Note: the PDK is modified. The flow below ran on IHP SG13G2 with a modified .lib file, in which the cells' delays, pin capacitances and power were randomly rescaled. The results are therefore not those of the original IHP SG13G2. The other PDK files (.lef, .gds, wire RC) are unchanged.

**config.mk**
```make
export PLATFORM = ihp-sg13g2
export DESIGN_NAME = mem_bus_ctrl
export DESIGN_NICKNAME = d
export VERILOG_FILES = /design/src/rtl/mem_bus_ctrl_pkg.sv /design/src/rtl/bus_timeout_ctr.sv /design/src/rtl/mem_bus_ctrl.sv
export SDC_FILE = /design/constraint.sdc
export NUM_CORES = 1
export LEC_CHECK = 0
export BUFFER_PORTS_ARGS = -buffer_cell sg13g2_buf_2
export CAP_MARGIN = 20
export CELL_PAD_IN_SITES_DETAIL_PLACEMENT = 0
export CELL_PAD_IN_SITES_GLOBAL_PLACEMENT = 1
export CORE_UTILIZATION = 42
export CTS_CLUSTER_SIZE = 5
export DETAILED_ROUTE_END_ITERATION = 7
export GPL_TIMING_DRIVEN = 0
export LIB_FILES = /design/modified/sg13g2_stdcell_typ_1p20V_25C.lib
export PLACE_DENSITY = 0.95
export SYNTH_ARGS = -nofsm -noshare
export SYNTH_HDL_FRONTEND = slang
export SYNTH_SLANG_ARGS = --single-unit
```
**constraint.sdc**
```tcl
create_clock -name clk -period 1.7 [get_ports clk]
set_input_delay 0.34 -clock clk [delete_from_list [all_inputs] [get_ports clk]]
set_output_delay 0.34 -clock clk [all_outputs]
set_load 0.01 [all_outputs]
```
**src/rtl/mem_bus_ctrl_pkg.sv**
```systemverilog
// mem_bus_ctrl_pkg
//   Shared definitions for the memory bus controller: default bus widths,
//   default acknowledge timeout and the controller state encoding.
package mem_bus_ctrl_pkg;

  localparam int unsigned DEF_ADDRESS_BUS_WIDTH = 16;
  localparam int unsigned DEF_DATA_BUS_WIDTH    = 16;
  localparam int unsigned DEF_TIMEOUT_CYCLES    = 15;  // legal range 1..255

  typedef enum logic [1:0] {
    ST_IDLE   = 2'd0,
    ST_ACCESS = 2'd1,
    ST_DONE   = 2'd2
  } state_e;

endpackage

```
**src/rtl/bus_timeout_ctr.sv**
```systemverilog
// bus_timeout_ctr
//   Counts ACCESS cycles for the memory bus controller and flags the cycle in
//   which the acknowledge budget is exhausted.
// Ports:
//   clk, rst_n  clock, asynchronous active-low reset
//   clear       restart the count from zero (transaction accepted)
//   enable      count this cycle (controller is in ACCESS)
//   expired     high while the count equals TIMEOUT_CYCLES-1
module bus_timeout_ctr
  import mem_bus_ctrl_pkg::*;
#(
  parameter int unsigned TIMEOUT_CYCLES = DEF_TIMEOUT_CYCLES
) (
  input  logic clk,
  input  logic rst_n,
  input  logic clear,
  input  logic enable,
  output logic expired
);

  localparam int unsigned CW = $clog2(TIMEOUT_CYCLES + 1);

  logic [CW-1:0] cnt_q, cnt_d;

  always_comb begin
    cnt_d = cnt_q;
    if (clear)       cnt_d = '0;
    else if (enable) cnt_d = cnt_q + CW'(1);
  end

  always_ff @(posedge clk or negedge rst_n) begin
    if (!rst_n) cnt_q <= '0;
    else        cnt_q <= cnt_d;
  end

  // The count starts at zero in the first ACCESS cycle, so this marks the
  // TIMEOUT_CYCLES-th ACCESS cycle.
  assign expired = (cnt_q == CW'(TIMEOUT_CYCLES - 1));

endmodule

```
**src/rtl/mem_bus_ctrl.sv**
```systemverilog
// mem_bus_ctrl
//   Latches the muxed address / write data, runs one req/ack transaction on
//   the memory bus, returns read data and pulses done (with error on timeout).
// Ports:
//   clk, rst_n          clock, asynchronous active-low reset
//   start, we           transaction request and direction (sampled in IDLE)
//   addr_in, wdata_in   address / write data from the upstream muxes
//   busy, done, error   status: not idle, completion pulse, timeout pulse
//   rdata_out           last successfully read word
//   mem_addr, mem_wdata latched address / write data to memory
//   mem_we, mem_req     memory write enable (qualified) and request
//   mem_ack, mem_rdata  memory acknowledge and read data
module mem_bus_ctrl
  import mem_bus_ctrl_pkg::*;
#(
  parameter int unsigned ADDRESS_BUS_WIDTH = DEF_ADDRESS_BUS_WIDTH,
  parameter int unsigned DATA_BUS_WIDTH    = DEF_DATA_BUS_WIDTH,
  parameter int unsigned TIMEOUT_CYCLES    = DEF_TIMEOUT_CYCLES
) (
  input  logic                         clk,
  input  logic                         rst_n,
  input  logic                         start,
  input  logic                         we,
  input  logic [ADDRESS_BUS_WIDTH-1:0] addr_in,
  input  logic [DATA_BUS_WIDTH-1:0]    wdata_in,
  output logic                         busy,
  output logic                         done,
  output logic                         error,
  output logic [DATA_BUS_WIDTH-1:0]    rdata_out,
  output logic [ADDRESS_BUS_WIDTH-1:0] mem_addr,
  output logic [DATA_BUS_WIDTH-1:0]    mem_wdata,
  output logic                         mem_we,
  output logic                         mem_req,
  input  logic                         mem_ack,
  input  logic [DATA_BUS_WIDTH-1:0]    mem_rdata
);

  state_e                         state_q, state_d;
  logic                           err_q, err_d;
  logic                           we_q;
  logic [ADDRESS_BUS_WIDTH-1:0]   addr_q;
  logic [DATA_BUS_WIDTH-1:0]      wdata_q;
  logic [DATA_BUS_WIDTH-1:0]      rdata_q;
  logic                           accept;
  logic                           expired;

  assign accept = (state_q == ST_IDLE) && start;

  bus_timeout_ctr #(
    .TIMEOUT_CYCLES(TIMEOUT_CYCLES)
  ) u_timeout (
    .clk    (clk),
    .rst_n  (rst_n),
    .clear  (accept),
    .enable (state_q == ST_ACCESS),
    .expired(expired)
  );

  // State register
  always_ff @(posedge clk or negedge rst_n) begin
    if (!rst_n) state_q <= ST_IDLE;
    else        state_q <= state_d;
  end

  // Next-state logic; ack takes priority over a coinciding timeout
  always_comb begin
    state_d = state_q;
    err_d   = 1'b0;
    unique case (state_q)
      ST_IDLE:   if (start) state_d = ST_ACCESS;
      ST_ACCESS: begin
        if (mem_ack) begin
          state_d = ST_DONE;
        end else if (expired) begin
          state_d = ST_DONE;
          err_d   = 1'b1;
        end
      end
      ST_DONE:   state_d = ST_IDLE;
      default:   state_d = ST_IDLE;
    endcase
  end

  // Outputs decode the state register only, so no input reaches an output
  always_comb begin
    busy    = (state_q != ST_IDLE);
    mem_req = (state_q == ST_ACCESS);
    mem_we  = (state_q == ST_ACCESS) && we_q;
    done    = (state_q == ST_DONE);
    error   = (state_q == ST_DONE) && err_q;
  end

  // Request latches, error flag and read-data register
  always_ff @(posedge clk or negedge rst_n) begin
    if (!rst_n) begin
      we_q    <= 1'b0;
      addr_q  <= '0;
      wdata_q <= '0;
      rdata_q <= '0;
      err_q   <= 1'b0;
    end else begin
      if (accept) begin
        we_q    <= we;
        addr_q  <= addr_in;
        wdata_q <= wdata_in;
      end
      if (state_q == ST_ACCESS) begin
        err_q <= err_d;
        if (mem_ack && !we_q) rdata_q <= mem_rdata;
      end
    end
  end

  assign mem_addr  = addr_q;
  assign mem_wdata = wdata_q;
  assign rdata_out = rdata_q;

endmodule
```
**ihp-sg13g2_excerpts/config.mk**
```make
# Some lines of ihp-sg13g2/config.mk
# The design's config.mk overrides what is set with ?=.
export DONT_USE_CELLS += \
sg13g2_lgcp_1 \
sg13g2_sighold \
sg13g2_slgcp_1 \
sg13g2_dfrbp_2
export CORE_MARGIN ?= 17.5
export PLACE_DENSITY ?= 0.65
export MIN_ROUTING_LAYER    ?= Metal2
export MAX_ROUTING_LAYER    ?= Metal5
```
**ihp-sg13g2_excerpts/tech.lef**
```lef
# Some lines of ihp-sg13g2/lef/sg13g2_tech.lef
LAYER Metal1
  TYPE ROUTING ;
  DIRECTION HORIZONTAL ;
  PITCH 0.42 ;
  WIDTH 0.16 ;
END Metal1
LAYER Metal2
  TYPE ROUTING ;
  DIRECTION VERTICAL ;
  PITCH 0.48 ;
  WIDTH 0.20 ;
END Metal2
LAYER Metal3
  TYPE ROUTING ;
  DIRECTION HORIZONTAL ;
  PITCH 0.42 ;
  WIDTH 0.20 ;
END Metal3
LAYER Metal4
  TYPE ROUTING ;
  DIRECTION VERTICAL ;
  PITCH 0.48 ;
  WIDTH 0.20 ;
END Metal4
LAYER Metal5
  TYPE ROUTING ;
  DIRECTION HORIZONTAL ;
  PITCH 0.42 ;
  WIDTH 0.20 ;
END Metal5
# Some lines of ihp-sg13g2/lef/sg13g2_stdcell.lef
SITE CoreSite
  CLASS CORE ;
  SIZE 0.48 BY 3.78 ;
END CoreSite
```
**ihp-sg13g2_excerpts/setRC.tcl**
```tcl
# Some lines of ihp-sg13g2/setRC.tcl
# kohm/um and pF/um, for estimates until the routed wires are extracted.
set_layer_rc -layer Metal2 -resistance 2.53519E-03 -capacitance 1.69121E-04
set_layer_rc -layer Metal3 -resistance 1.54329E-03 -capacitance 1.82832E-04
set_layer_rc -layer Metal4 -resistance 6.31424E-04 -capacitance 1.66454E-04
set_layer_rc -layer Metal5 -resistance 6.84051E-04 -capacitance 8.57431E-05
set_wire_rc -signal -resistance 2.07259E-03 -capacitance 1.73072E-04
set_wire_rc -clock -resistance 2.48603E-03 -capacitance 1.44812E-04
```
**ihp-sg13g2_excerpts/modified/cells.lib**
```liberty
/* modified .lib: these are not the original PDK's values */
/* Excerpt of the modified library that the flow read. Cells: for some kinds of gate, the type with
   the most instances after synthesis of the first run. Some cells of the worst setup path after
   layout of the first run are included. Some of that path's arcs have their delay table, with only
   the index points near the path's slews and loads. Of an arc's conditions, only those that set its
   delay on the path are kept. Further tables are examples, with their first few index points only.
   Other cells, attributes and tables are omitted. */
/* /design/modified/sg13g2_stdcell_typ_1p20V_25C.lib (modified) */
library (sg13g2_stdcell_typ_1p20V_25C) {
  delay_model : table_lookup;
  capacitive_load_unit (1,pf);
  leakage_power_unit : "1pW";
  time_unit : "1ns";
  voltage_unit : "1V";
  nom_voltage : 1.2;
  power_lut_template (POWER_7x7ds1) {
    variable_1 : input_transition_time;
    variable_2 : total_output_net_capacitance;
  }
  lu_table_template (TIMING_DELAY_7x7ds1) {
    variable_1 : input_net_transition;
    variable_2 : total_output_net_capacitance;
  }
  power_lut_template (passive_POWER_7x1ds1) {
    variable_1 : input_transition_time;
  }
  cell (sg13g2_a21oi_1) {
    area : 9.072;
    cell_leakage_power : 125.925;
    pin (Y) {
      direction : "output";
      function : "!((A1*A2)+B1)";
      timing () {
        related_pin : "A1";
        timing_sense : negative_unate;
        timing_type : combinational;
        cell_rise (TIMING_DELAY_7x7ds1) {
          index_1 ("0.0186, 0.0966");
          index_2 ("0.001, 0.0234");
          values ( \
            "0.03659, 0.139388", \
            "0.0566653, 0.164706" \
          );
        }
      }
    }
    pin (A1) {
      direction : "input";
      capacitance : 0.00310434;
    }
    pin (A2) {
      direction : "input";
      capacitance : 0.00314097;
    }
    pin (B1) {
      direction : "input";
      capacitance : 0.00296464;
    }
  }
  cell (sg13g2_and2_1) {
    area : 9.072;
    cell_leakage_power : 141.738;
    pin (X) {
      direction : "output";
      function : "(A*B)";
      timing () {
        related_pin : "A";
        timing_sense : positive_unate;
        timing_type : combinational;
        cell_rise (TIMING_DELAY_7x7ds1) {
          index_1 ("0.0186, 0.0966, 0.174");
          index_2 ("0.001, 0.0234, 0.039");
          values ( \
            "0.0483972, 0.0986099, 0.130513", \
            "0.0718957, 0.122819, 0.154667", \
            "0.087316, 0.138842, 0.170855" \
          );
        }
      }
    }
    pin (A) {
      direction : "input";
      capacitance : 0.00236458;
    }
    pin (B) {
      direction : "input";
      capacitance : 0.00235859;
    }
  }
  cell (sg13g2_buf_2) {
    area : 9.072;
    cell_leakage_power : 203.33;
    pin (X) {
      direction : "output";
      function : "A";
    }
    pin (A) {
      direction : "input";
      capacitance : 0.00233114;
    }
  }
  cell (sg13g2_buf_8) {
    area : 23.5872;
    pin (X) {
      direction : "output";
      function : "A";
      timing () {
        related_pin : "A";
        timing_sense : positive_unate;
        timing_type : combinational;
        cell_rise (TIMING_DELAY_7x7ds1) {
          index_1 ("0.174, 0.3294, 0.6408");
          index_2 ("0.001, 0.1872");
          values ( \
            "0.127738, 0.209796", \
            "0.166152, 0.25303", \
            "0.219115, 0.316314" \
          );
        }
      }
    }
    pin (A) {
      direction : "input";
      capacitance : 0.00762354;
    }
  }
  cell (sg13g2_dfrbpq_1) {
    area : 48.9888;
    cell_leakage_power : 908.718;
    pin (Q) {
      direction : "output";
      function : "IQ";
      timing () {
        related_pin : "CLK";
        timing_sense : non_unate;
        timing_type : rising_edge;
        cell_fall (TIMING_DELAY_7x7ds1) {
          index_1 ("0.0186, 0.0966");
          index_2 ("0.001, 0.0234, 0.039");
          values ( \
            "0.128057, 0.173568, 0.202297", \
            "0.159272, 0.204888, 0.23373" \
          );
        }
      }
    }
    pin (CLK) {
      direction : "input";
      capacitance : 0.00243732;
      internal_power () {
        rise_power (passive_POWER_7x1ds1) {
          index_1 ("0.0186, 0.0966, 0.174");
          values ( \
            "0.0101631, 0.00980766, 0.00983195" \
          );
        }
      }
    }
    pin (D) {
      direction : "input";
      capacitance : 0.00124927;
    }
    pin (RESET_B) {
      direction : "input";
      capacitance : 0.00447626;
    }
    ff (IQ,IQN) {
      clear : "RESET_B'";
      clocked_on : "CLK";
      next_state : "D";
    }
  }
  cell (sg13g2_inv_1) {
    area : 5.4432;
    cell_leakage_power : 108.996;
    pin (Y) {
      direction : "output";
      function : "!(A)";
      timing () {
        related_pin : "A";
        timing_sense : negative_unate;
        timing_type : combinational;
        cell_rise (TIMING_DELAY_7x7ds1) {
          index_1 ("0.0186, 0.0966, 0.174");
          index_2 ("0.001, 0.0234, 0.039");
          values ( \
            "0.0224155, 0.0925376, 0.139669", \
            "0.0434184, 0.138843, 0.187853", \
            "0.0539106, 0.175523, 0.230248" \
          );
        }
      }
    }
    pin (A) {
      direction : "input";
      capacitance : 0.00197854;
    }
  }
  cell (sg13g2_mux2_1) {
    area : 18.144;
    cell_leakage_power : 270.973;
    pin (X) {
      direction : "output";
      function : "(!S*A0)+(S*A1)";
      timing () {
        related_pin : "S";
        timing_sense : negative_unate;
        timing_type : combinational;
        when : "(A0 * !A1)";
        cell_fall (TIMING_DELAY_7x7ds1) {
          index_1 ("0.174, 0.3294");
          index_2 ("0.001, 0.0234, 0.039");
          values ( \
            "0.183603, 0.246195, 0.280773", \
            "0.212593, 0.275275, 0.309758" \
          );
        }
      }
      internal_power () {
        related_pin : "S";
        rise_power (POWER_7x7ds1) {
          index_1 ("0.0186, 0.0966");
          index_2 ("0.001, 0.0234");
          values ( \
            "0.00689835, 0.0071876", \
            "0.00682893, 0.00710351" \
          );
        }
      }
    }
    pin (A0) {
      direction : "input";
      capacitance : 0.00241908;
    }
    pin (A1) {
      direction : "input";
      capacitance : 0.00250961;
    }
    pin (S) {
      direction : "input";
      capacitance : 0.00439377;
    }
  }
  cell (sg13g2_nand2b_2) {
    area : 14.5152;
    pin (Y) {
      direction : "output";
      function : "!(!A_N*B)";
      timing () {
        related_pin : "A_N";
        timing_sense : positive_unate;
        timing_type : combinational;
        cell_fall (TIMING_DELAY_7x7ds1) {
          index_1 ("0.0186, 0.0966");
          index_2 ("0.001, 0.0468");
          values ( \
            "0.0943192, 0.210821", \
            "0.137073, 0.253827" \
          );
        }
      }
    }
    pin (A_N) {
      direction : "input";
      capacitance : 0.00167176;
    }
    pin (B) {
      direction : "input";
      capacitance : 0.0042679;
    }
  }
  cell (sg13g2_nand4_1) {
    area : 10.8864;
    cell_leakage_power : 163.914;
    pin (Y) {
      direction : "output";
      function : "!(A*B*C*D)";
    }
    pin (A) {
      direction : "input";
      capacitance : 0.00218198;
    }
    pin (B) {
      direction : "input";
      capacitance : 0.00228786;
    }
    pin (C) {
      direction : "input";
      capacitance : 0.00230209;
    }
    pin (D) {
      direction : "input";
      capacitance : 0.0022795;
    }
  }
  cell (sg13g2_nor2_1) {
    area : 7.2576;
    cell_leakage_power : 170.822;
    pin (Y) {
      direction : "output";
      function : "!(A+B)";
    }
    pin (A) {
      direction : "input";
      capacitance : 0.00276702;
    }
    pin (B) {
      direction : "input";
      capacitance : 0.00265634;
    }
  }
  cell (sg13g2_nor3_2) {
    area : 16.3296;
    pin (Y) {
      direction : "output";
      function : "!(A+B+C)";
      timing () {
        related_pin : "C";
        timing_sense : negative_unate;
        timing_type : combinational;
        cell_rise (TIMING_DELAY_7x7ds1) {
          index_1 ("0.0966, 0.174");
          index_2 ("0.001, 0.0468");
          values ( \
            "0.0632699, 0.257383", \
            "0.0762499, 0.285238" \
          );
        }
      }
    }
    pin (A) {
      direction : "input";
      capacitance : 0.00524132;
    }
    pin (B) {
      direction : "input";
      capacitance : 0.00523414;
    }
    pin (C) {
      direction : "input";
      capacitance : 0.00507038;
    }
  }
  cell (sg13g2_o21ai_1) {
    area : 9.072;
    cell_leakage_power : 148.169;
    pin (Y) {
      direction : "output";
      function : "!((A1+A2)*B1)";
      timing () {
        related_pin : "A1";
        timing_sense : negative_unate;
        timing_type : combinational;
        cell_rise (TIMING_DELAY_7x7ds1) {
          index_1 ("0.0186, 0.0966");
          index_2 ("0.001, 0.0234, 0.039");
          values ( \
            "0.043447, 0.145358, 0.21514", \
            "0.0619764, 0.166421, 0.236387" \
          );
        }
      }
      internal_power () {
        related_pin : "B1";
        rise_power (POWER_7x7ds1) {
          index_1 ("0.0186, 0.0966");
          index_2 ("0.001, 0.0234");
          values ( \
            "0.00207137, 0.00269951", \
            "0.00188378, 0.00241082" \
          );
        }
      }
    }
    pin (A1) {
      direction : "input";
      capacitance : 0.00313554;
    }
    pin (A2) {
      direction : "input";
      capacitance : 0.00310676;
    }
    pin (B1) {
      direction : "input";
      capacitance : 0.00298496;
    }
  }
  cell (sg13g2_or3_2) {
    area : 14.5152;
    cell_leakage_power : 362.92;
    pin (X) {
      direction : "output";
      function : "(A+B+C)";
      timing () {
        related_pin : "A";
        timing_sense : positive_unate;
        timing_type : combinational;
        cell_rise (TIMING_DELAY_7x7ds1) {
          index_1 ("0.0186, 0.0966");
          index_2 ("0.001, 0.0468, 0.078");
          values ( \
            "0.0841496, 0.167382, 0.21702", \
            "0.133617, 0.217648, 0.267142" \
          );
        }
      }
    }
    pin (A) {
      direction : "input";
      capacitance : 0.00255983;
    }
    pin (B) {
      direction : "input";
      capacitance : 0.00249632;
    }
    pin (C) {
      direction : "input";
      capacitance : 0.00237274;
    }
  }
}
```
The following results are with the modified .lib, not the original.
== Use of the excerpt's cells after synthesis of the first run ==
Instances and area
  dfrbpq_1: count 56, area of all instances 2743.4 um^2
  mux2_1: count 44, area of all instances 798.3 um^2
  o21ai_1: count 7, area of all instances 63.5 um^2
  and2_1: count 5, area of all instances 45.4 um^2
  inv_1: count 5, area of all instances 27.2 um^2
  buf_2: count 4, area of all instances 36.3 um^2
  a21oi_1: count 3, area of all instances 27.2 um^2
  nor2_1: count 3, area of all instances 21.8 um^2
  nand4_1: count 2, area of all instances 21.8 um^2
  buf_8: count 1, area of all instances 23.6 um^2
  nor3_2: count 1, area of all instances 16.3 um^2
  nand2b_2: count 1, area of all instances 14.5 um^2
  or3_2: count 1, area of all instances 14.5 um^2
  types not in the excerpt (5): count 12, area of all instances 172.4 um^2
  total: count 145, area of all instances 4026.2 um^2

== Cell delays on the worst setup path of the routed design of the first run ==
Loads are pin plus wire capacitance. Wire resistance can move a delay away from a plain table lookup.
Start of the path
  path type: register -> register
  launch clock arrival: 0.2436 ns
Arc by arc
  dfrbpq_1: arc CLK -> Q, transitions rise -> fall, wire delay to the input 0.0000 ns, input slew 0.0491 ns, output load 0.0233 pF, arc delay 0.1855 ns, arrival at the output 0.4291 ns
  nand2b_2: arc A_N -> Y, transitions fall -> fall, wire delay to the input 0.0002 ns, input slew 0.0644 ns, output load 0.0320 pF, arc delay 0.1982 ns, arrival at the output 0.6275 ns
  nor3_2: arc C -> Y, transitions fall -> rise, wire delay to the input 0.0003 ns, input slew 0.1263 ns, output load 0.0446 pF, arc delay 0.2579 ns, arrival at the output 0.8857 ns
  buf_8: arc A -> X, transitions rise -> rise, wire delay to the input 0.0009 ns, input slew 0.2816 ns, output load 0.0169 pF, arc delay 0.1616 ns, arrival at the output 1.0482 ns
  buf_1: arc A -> X, transitions rise -> rise, wire delay to the input 0.0001 ns, input slew 0.0371 ns, output load 0.0499 pF, arc delay 0.2128 ns, arrival at the output 1.2612 ns
  mux2_1: arc S -> X, transitions rise -> fall, wire delay to the input 0.0003 ns, input slew 0.2243 ns, output load 0.0034 pF, arc delay 0.1996 ns, arrival at the output 1.4610 ns
End of the path
  data arrival time: 1.4611 ns
  data required time: 1.8506 ns
  slack: 0.3895 ns

The following results are with the modified .lib, not the original.
==> results.yml, run 1 <==
final_layout:
  final_cell_mix: "109 x buf_2, 56 x dfrbpq_1, 44 x mux2_1"
  num_antenna_cells: 0
  layout_commonest_cell: "buf_2"
  layout-drive-gt1-share: 0.473
  nets: 328
  syn_to_final_growth_pct: 29.4
cts:
  cts_root_buf: "buf_4"
  cts.clk_slew.worst_paths_ns: 0.05
  cts_tree: "built"
  cts_num_sinks: 56
  post-cts-setup-buffers: 0
  clk_latency_ns: 0.25
  cts_buffers: 9
  hold_buffers: 0
  cts_resized: 0
  h-tree-depth: 3
  cts_buffer_depth: 2
logic_synthesis:
  synth_warnings: 1
  syn_area_um2: 4030
  yosys.area_share.simple: 0.0415
  ys_ff_latch: 56
  synth_area_per_cell_um2: 27.8
  synth_xor_area_frac: 0
  synth-compound-area-share: 0.0257
  ys_seq_area_frac: 0.681
  synthesis.nets: 198
  synthMuxAreaShare: 0.228
  synth_comb_area_leader: "multiplexers"
  synthDistinctLibCells: 18
  synth_cells: 145
  ys.flop_type: "dfrbpq_1"
routing:
  drt_iter0_drc: 42
  viasPerCell: 5.45
  dr_wl_metal4_um: 5
  vias: 1489
  detail_route.first_pass.iterations: 4
  wl_per_cell_um: 29.7
  metal2Wirelength_mm: 4.43
  drc: 0
  ant_nets: 0
  wl_metal3_mm: 3.68
  drt_wl_total_mm: 8.12
sta:
  clock_skew_ns: 0.00412
  tightest_slew_ns: 0.282
  setup_viol: 0
  maxSlewHeadroom: 0.888
  slew_violations: 0
  fmax_ghz: 0.763
  tns_ns: 0
  period_needed_ns: 1.31
  post-route-period-util: 0.771
  hold_viol: 0
  rsz0062_at_grt: "no"
  drv_fanout: 0
run:
  maxCapViolations: 0
floorplanning:
  initial_utilization: 0.437
  ioPinCount: 106
  tapCellCount: 0
  rows: 25
  coreArea_um2: 9210
  die_h_um: 133
  dieArea_um2: 17700
  die_w_um: 133
global_route:
  grt_pass1_vias: 1689
  grtUsagemetal2: 0.160
  gr-usage-metal3: 0.103
  grt_use_metal4: 0
  antenna_found_initial: 0
  grt_pass1_wl_mm: 12.1
  grt_usage: 0.0640
  gr-total-overflow: 0
  top_usage_layer: "Metal2"
  grt_start_max_net_pins: 9
worst_setup_path:
  critPathLaunchType: "flip-flop"
  r2r-start: "state_q[1]"
  worstSetupStartpoint: "state_q[1]"
  end_kind: "flip-flop"
  path_class: "reg2reg"
  ff2ff_setup_slack_ns: 0.39
  slowest_stage: "nor3_2"
  crit_arrival_ns: 1.46
  r2r_end: "rdata_out[5]"
  r2r_cells: 5
  worstSetupEndpoint: "rdata_out[5]"
  cpPeakStageDelay_ns: 0.26
  required_ns: 1.85
  crit_fanout: 8
  path_cells: "nand2b_2 > nor3_2 > buf_8 > buf_1 > mux2_1"
power_and_ir_drop:
  finalPower_mw: 4.06
  p_leak_nw: 471
  power_density_nw_per_um2: 780
  peakVddDrop_uv: 4770
run_status:
  status: "finished, final reports clean"
placement:
  port_buffers: 105
  hpwl_mm: 6.63
  gp_congestion: 0.535
worst_hold_path:
  hold_path_class: "reg2reg"
Yosys cell counts, types with 2 or more instances:
cell	n	area share
a21oi_1	3	0.0068
and2_1	5	0.011
buf_2	4	0.0090
dfrbpq_1	56	0.68
inv_1	5	0.0068
mux2_1	44	0.20
mux2_2	6	0.030
nand2_1	2	0.0036
nand4_1	2	0.0054
nor2_1	3	0.0054
nor2b_1	2	0.0045
o21ai_1	7	0.016
cell type report:
cell class,instances,area [um^2]
multi-input combinational,78,1190
sequential,56,2740
inverter,6,34.5
timing repair buffer,119,1050
clock buffer,9,131
buffer,5,59.9
fill,487,4000
worst min-delay path by stage:
| stage | start | endpoint | slack (ns) | cells past startpoint |
|---|---|---|---|---|
| after floorplan | err_q | err_q | 0.22 | 2 |
| after global placement | err_q | err_q | 0.23 | 2 |
| after detailed placement | err_q | err_q | 0.23 | 2 |
| after CTS | err_q | err_q | 0.25 | 2 |
| after global routing | mem_rdata[8] | rdata_out[8] | 0.24 | 2 |
| final | err_q | err_q | 0.24 | 2 |
logic make-up (layout without fill, tap and decap cells):
| group | after synthesis | in the layout |
|---|---|---|
| flip-flops | 56 | 56 |
| multiplexers | 50 | 50 |
| AND/OR/NAND/NOR | 17 | 17 |
| AO/OA/AOI/OAI | 11 | 11 |
| buffers and inverters | 11 | 139 |
routing by layer:
| layer | part of all wire | up-vias |
|---|---|---|
| Metal5 | 0 | - |
| Metal4 | 0.00062 | 0 |
| Metal3 | 0.45 | 4 |
| Metal2 | 0.55 | 678 |
| Metal1 | - | 807 |
critical path, delay by kind of cell (launching register included):
family,cells,cell delay (ns)
simple gates,2,0.46
buf+inv,2,0.37
mux,1,0.20
flops,1,0.19
flip-flops by register name (all words and copies together) (netlist names):
register,count
state_q,2
mem_addr,16
we_q,1
err_q,1
u_timeout.cnt_q,4
mem_wdata,16
rdata_out,16
metrics by stage:
stage / utilization / cells / setup WS, ns / hold WS, ns / cell area [um^2]
CTS: 0.566 / 273 / 0.363 / 0.246 / 5210
global placement: 0.541 / 250 / 0.498 / 0.232 / 4980
floorplan: - / 145 / 0.722 / 0.220 / 4030
detailed placement: 0.552 / 264 / 0.303 / 0.234 / 5080
global route: 0.566 / 273 / 0.292 / 0.237 / 5210
finish: 0.566 / 273 / 0.389 / 0.240 / 5210
power by group:
group          switching (mW)  internal [mW]
clock                   0.238          0.228
combinational           0.451          0.646
sequential              0.174           2.33
total                   0.863           3.20
Power figures use the tool's default switching activity.
==> run 2, diff against run 1 <==
--- a/config.mk
+++ b/config.mk
@@ -9,12 +9,12 @@
 export CAP_MARGIN = 20
 export CELL_PAD_IN_SITES_DETAIL_PLACEMENT = 0
 export CELL_PAD_IN_SITES_GLOBAL_PLACEMENT = 1
-export CORE_UTILIZATION = 42
+export CORE_UTILIZATION = 35
 export CTS_CLUSTER_SIZE = 5
 export DETAILED_ROUTE_END_ITERATION = 7
 export GPL_TIMING_DRIVEN = 0
 export LIB_FILES = /design/modified/sg13g2_stdcell_typ_1p20V_25C.lib
-export PLACE_DENSITY = 0.95
+export PLACE_DENSITY = 0.85
 export SYNTH_ARGS = -nofsm -noshare
 export SYNTH_HDL_FRONTEND = slang
 export SYNTH_SLANG_ARGS = --single-unit
==> constraint.sdc (replaced) <==
create_clock -name clk -period 1.1 [get_ports clk]
set_input_delay 0.22 -clock clk [delete_from_list [all_inputs] [get_ports clk]]
set_output_delay 0.22 -clock clk [all_outputs]
set_load 0.01 [all_outputs]
The following results are with the modified .lib, not the original.
==> run 2 against run 1 <==
Against the previous run: global-route usage fell by 0.49 points; clock power is 59% higher; core utilization is 10 points lower; setup slack got worse by 0.31 ns; worst hold slack worse by 0.098 ns; first-iteration DRC count is 67% higher; sequential cell count unchanged; cell count rose by 1.5%; critical endpoint is now mem_we.
==> results.yml, run 2 (synthesis results as in run 1) <==
worst_setup_path:
  path_class: "reg2out"
  r2r-start: "state_q[1]"
  crit_arrival_ns: 0.80
  required_ns: 0.88
  crit_fanout: 6
  end_kind: "output port"
  worstSetupStartpoint: "state_q[1]"
  critPathLaunchType: "flip-flop"
placement:
  port_buffers: 105
  placed_cells: 264
  placed_cell_area_um2: 5080
  hpwl_mm: 6.86
  gp_congestion: 0.526
  dp_slack_ns: -0.234
cts:
  clk_latency_ns: 0.26
  cts.clk_slew.worst_paths_ns: 0.05
  cts_buffers: 9
  cts_buffer_depth: 2
  cts_num_sinks: 56
  hold_buffers: 0
  cts_root_buf: "buf_4"
  h-tree-depth: 3
  cts_tree: "built"
final_layout:
  syn_to_final_growth_pct: 30.6
  layout_commonest_cell: "buf_2"
  fin_util: 0.466
  num_antenna_cells: 0
  layout-drive-gt1-share: 0.487
  final_cell_mix: "113 x buf_2, 55 x dfrbpq_1, 44 x mux2_1"
  fin_area_um2: 5260
  nets: 332
  final_cells: 277
sta:
  hold_ws_ns: 0.142
  setup_viol: 0
  maxSlewHeadroom: 0.900
  period_needed_ns: 1.02
  tightest_slew_ns: 0.250
  drv_fanout: 0
  fmax_ghz: 0.981
  setup_ws_ns: 0.0807
  slew_violations: 0
  tns_ns: 0
  post-route-period-util: 0.927
  clock_skew_ns: 0.00733
  hold_viol: 0
routing:
  drc: 0
  viasPerCell: 5.48
  vias: 1518
  detail_route.first_pass.iterations: 4
  metal2Wirelength_mm: 4.38
  wl_per_cell_um: 30.8
  drt_iter0_drc: 70
  wl_metal3_mm: 4.15
  dr_wl_metal4_um: 3
  drt_wl_total_mm: 8.53
  ant_nets: 0
floorplanning:
  die_w_um: 142
  die_h_um: 142
  ioPinCount: 106
  rows: 28
  dieArea_um2: 20200
  initial_utilization: 0.357
  coreArea_um2: 11300
  tapCellCount: 0
global_route:
  gr-total-overflow: 0
  grt_usage: 0.0591
  grt_start_max_net_pins: 9
  grt_pass1_vias: 1759
  grt_pass1_wl_mm: 12.7
  antenna_found_initial: 0
power_and_ir_drop:
  peakVddDrop_uv: 7890
  power_density_nw_per_um2: 1200
  finalPower_mw: 6.33
  p_leak_nw: 689
run_status:
  status: "finished, final reports clean"
run:
  maxCapViolations: 0
worst_hold_path:
  hold_path_class: "in2reg"
  hp-start: "addr_in[6]"
run 2: repair_timing:
action,CTS,global route
resized for setup,4,3
setup buffers,3,1
pin swaps,1,1
endpoints found under the setup margin,32,33
run 2: final cells by class:
| class | count | area [um^2] |
|---|---|---|
| fillers | 645 | 6020 |
| plain buffers | 5 | 59.9 |
| multi-input cells | 78 | 1190 |
| clock buffers | 9 | 131 |
| flip-flops and latches | 56 | 2750 |
| repair buffers | 123 | 1090 |
| inverters | 6 | 38.1 |
run 2: worst paths after layout:
| kind | depth (start not counted) | slack, ns | to |
|---|---|---|---|
| max reg2reg | 5 | 0.09 | rdata_out[3] |
| min | 2 | 0.14 | mem_addr[6] |
| min reg2reg | 2 | 0.25 | err_q |
| max | 4 | 0.08 | mem_we |
| max in group asynchronous | 5 | 0.14 | rdata_out[4] |
| min in group asynchronous | 3 | 0.40 | rdata_out[8] |
run 2: per-layer routing:
| metal | part of all wire | global-route usage | vias up |
|---|---|---|---|
| Metal1 | - | - | 815 |
| Metal2 | 0.51 | 0.139 | 701 |
| Metal5 | 0 | 0 | - |
| Metal4 | 0.00035 | 0 | 0 |
| Metal3 | 0.49 | 0.101 | 2 |
run 2: worst max-delay path, stage by stage (launching register included):
cell and delay (ns):
dfrbpq_2 0.17, nand2b_2 0.16, inv_4 0.06, and2_1 0.07
buf_2 0.09
run 2: power by group:
group	internal, mW	switching, mW
combinational	1.02	0.704
clock	0.352	0.386
sequential	3.60	0.269
==> run 3, diff against run 2 <==
--- a/config.mk
+++ b/config.mk
@@ -7,9 +7,7 @@
 export LEC_CHECK = 0
 export BUFFER_PORTS_ARGS = -buffer_cell sg13g2_buf_2
 export CAP_MARGIN = 20
-export CELL_PAD_IN_SITES_DETAIL_PLACEMENT = 0
-export CELL_PAD_IN_SITES_GLOBAL_PLACEMENT = 1
-export CORE_UTILIZATION = 35
+export CORE_UTILIZATION = 43
 export CTS_CLUSTER_SIZE = 5
 export DETAILED_ROUTE_END_ITERATION = 7
 export GPL_TIMING_DRIVEN = 0
The following results are with the modified .lib, not the original.
==> run 3 against run 2 <==
Against the previous run: maximum frequency down 1.4%; register-to-register slack about the same; non-clock buffer count unchanged; via count up 0.92%; highest routed layer unchanged; clock skew is 0.0019 ns lower; critical endpoint unchanged; core utilization grew 11 points; clock-buffer cell count unchanged; critical path depth unchanged; routed wire length is 5.5% lower; power hardly changed.
==> results.yml, run 3 (synthesis results as in run 1) <==
run_status:
  status: "finished, final reports clean"
sta:
  slew_violations: 0
  post-route-period-util: 0.940
  maxSlewHeadroom: 0.910
  hold_viol: 0
  setup_viol: 0
  clock_skew_ns: 0.00542
  fmax_ghz: 0.967
  setup_ws_ns: 0.0663
  period_needed_ns: 1.03
  tightest_slew_ns: 0.227
  drv_fanout: 0
placement:
  hpwl_mm: 6.59
  gp_congestion: 0.521
  placed_cell_area_um2: 5070
  dp_slack_ns: -0.184
  port_buffers: 105
cts:
  cts.clk_slew.worst_paths_ns: 0.05
  cts_buffers: 9
  cts_num_sinks: 56
  clk_latency_ns: 0.24
  h-tree-depth: 3
  cts_buffer_depth: 2
  hold_buffers: 0
  cts_tree: "built"
  cts_root_buf: "buf_4"
final_layout:
  fin_util: 0.576
  layout_commonest_cell: "buf_2"
  num_antenna_cells: 0
  syn_to_final_growth_pct: 30.4
  nets: 332
  fin_area_um2: 5250
  layout-drive-gt1-share: 0.480
  final_cell_mix: "113 x buf_2, 56 x dfrbpq_1, 44 x mux2_1"
worst_setup_path:
  path_cells: "nand2b_2 > inv_4 > and2_1 > buf_2"
  slowest_stage: "dfrbpq_1"
  r2r_cells: 5
  critPathLaunchType: "flip-flop"
  required_ns: 0.88
  crit_arrival_ns: 0.81
  r2r-start: "state_q[1]"
  ff2ff_setup_slack_ns: 0.08
  crit_fanout: 6
  r2r_end: "rdata_out[5]"
  cpPeakStageDelay_ns: 0.18
  path_class: "reg2out"
  end_kind: "output port"
routing:
  vias: 1532
  metal2Wirelength_mm: 4.29
  dr_wl_metal4_um: 10
  highest_layer: "Metal4"
  drt_iter0_drc: 98
  detail_route.first_pass.iterations: 4
  ant_nets: 0
  drc: 0
  wl_per_cell_um: 29.1
  viasPerCell: 5.53
  wl_metal3_mm: 3.77
  drt_wl_total_mm: 8.06
power_and_ir_drop:
  power_density_nw_per_um2: 1200
  peakVddDrop_uv: 7750
  finalPower_mw: 6.32
  p_leak_nw: 462
run:
  maxCapViolations: 0
floorplanning:
  dieArea_um2: 17400
  die_h_um: 132
  coreArea_um2: 9120
  ioPinCount: 106
  die_w_um: 132
  initial_utilization: 0.442
  tapCellCount: 0
  rows: 25
worst_hold_path:
  hold_path_depth: 2
  hp-start: "we"
  hold_path_class: "in2reg"
  hold_path_end: "we_q"
global_route:
  grt_pass1_wl_mm: 12.2
  grt_usage: 0.0650
  grt_pass1_vias: 1741
  gr-total-overflow: 0
  grt_start_max_net_pins: 9
  antenna_found_initial: 0
==> run 3: timing repair <==
item	CTS	global route
pin swaps	1	0
setup buffers	3	2
gates resized for setup	1	4
endpoints found under the setup margin	9	24
gates cloned	0	0
==> run 3: metal layers <==
layer | global-route usage | vias to the layer above
Metal5 | 0 | -
Metal4 | 0 | 0
Metal3 | 0.108 | 4
Metal2 | 0.158 | 712
Metal1 | - | 816
==> run 3: final cells by class <==
type | instances | area (um^2)
Timing Repair Buffer | 123 | 1090
Buffer | 5 | 59.9
Multi-Input combinational cell | 78 | 1190
Inverter | 6 | 38.1
Clock buffer | 9 | 131
Sequential cell | 56 | 2740
Fill cell | 465 | 3870
==> run 3: worst max path at each step <==
stage               startpoint            to  slack [ns]  cells after the start
finish              state_q[1]        mem_we        0.07                      4
global route        state_q[1]  rdata_out[5]      -0.005                      5
CTS                 state_q[0]  mem_wdata[9]       0.005                      6
detailed placement       rst_n  mem_wdata[0]       -0.18                      5
global placement         rst_n  rdata_out[8]        0.03                      1
floorplan           state_q[1]  rdata_out[0]        0.19                      4
==> run 3: worst max-delay path, delay by kind of cell, from the launching register on <==
kind,cells,cell delay (ns)
buffers and inverters,2,0.15
AND/OR/NAND/NOR,2,0.24
flip-flops,1,0.18
==> run 3: per-stage QoR <==
step	hold slack, ns	TNS (ns)	instances
6_report	0.152	0	277
5_1_grt	0.124	-0.00471	277
4_1_cts	0.142	0	275
3_5_place_dp	0.244	-3.32	263
3_3_place_gp	0.233	0	250
2_1_floorplan	0.220	0	145
==> run 3: report_power, final <==
group | total (mW) | switching (mW) | internal [mW]
Combinational | 1.74 | 0.714 | 1.02
Sequential | 3.86 | 0.263 | 3.60
Clock | 0.727 | 0.374 | 0.352
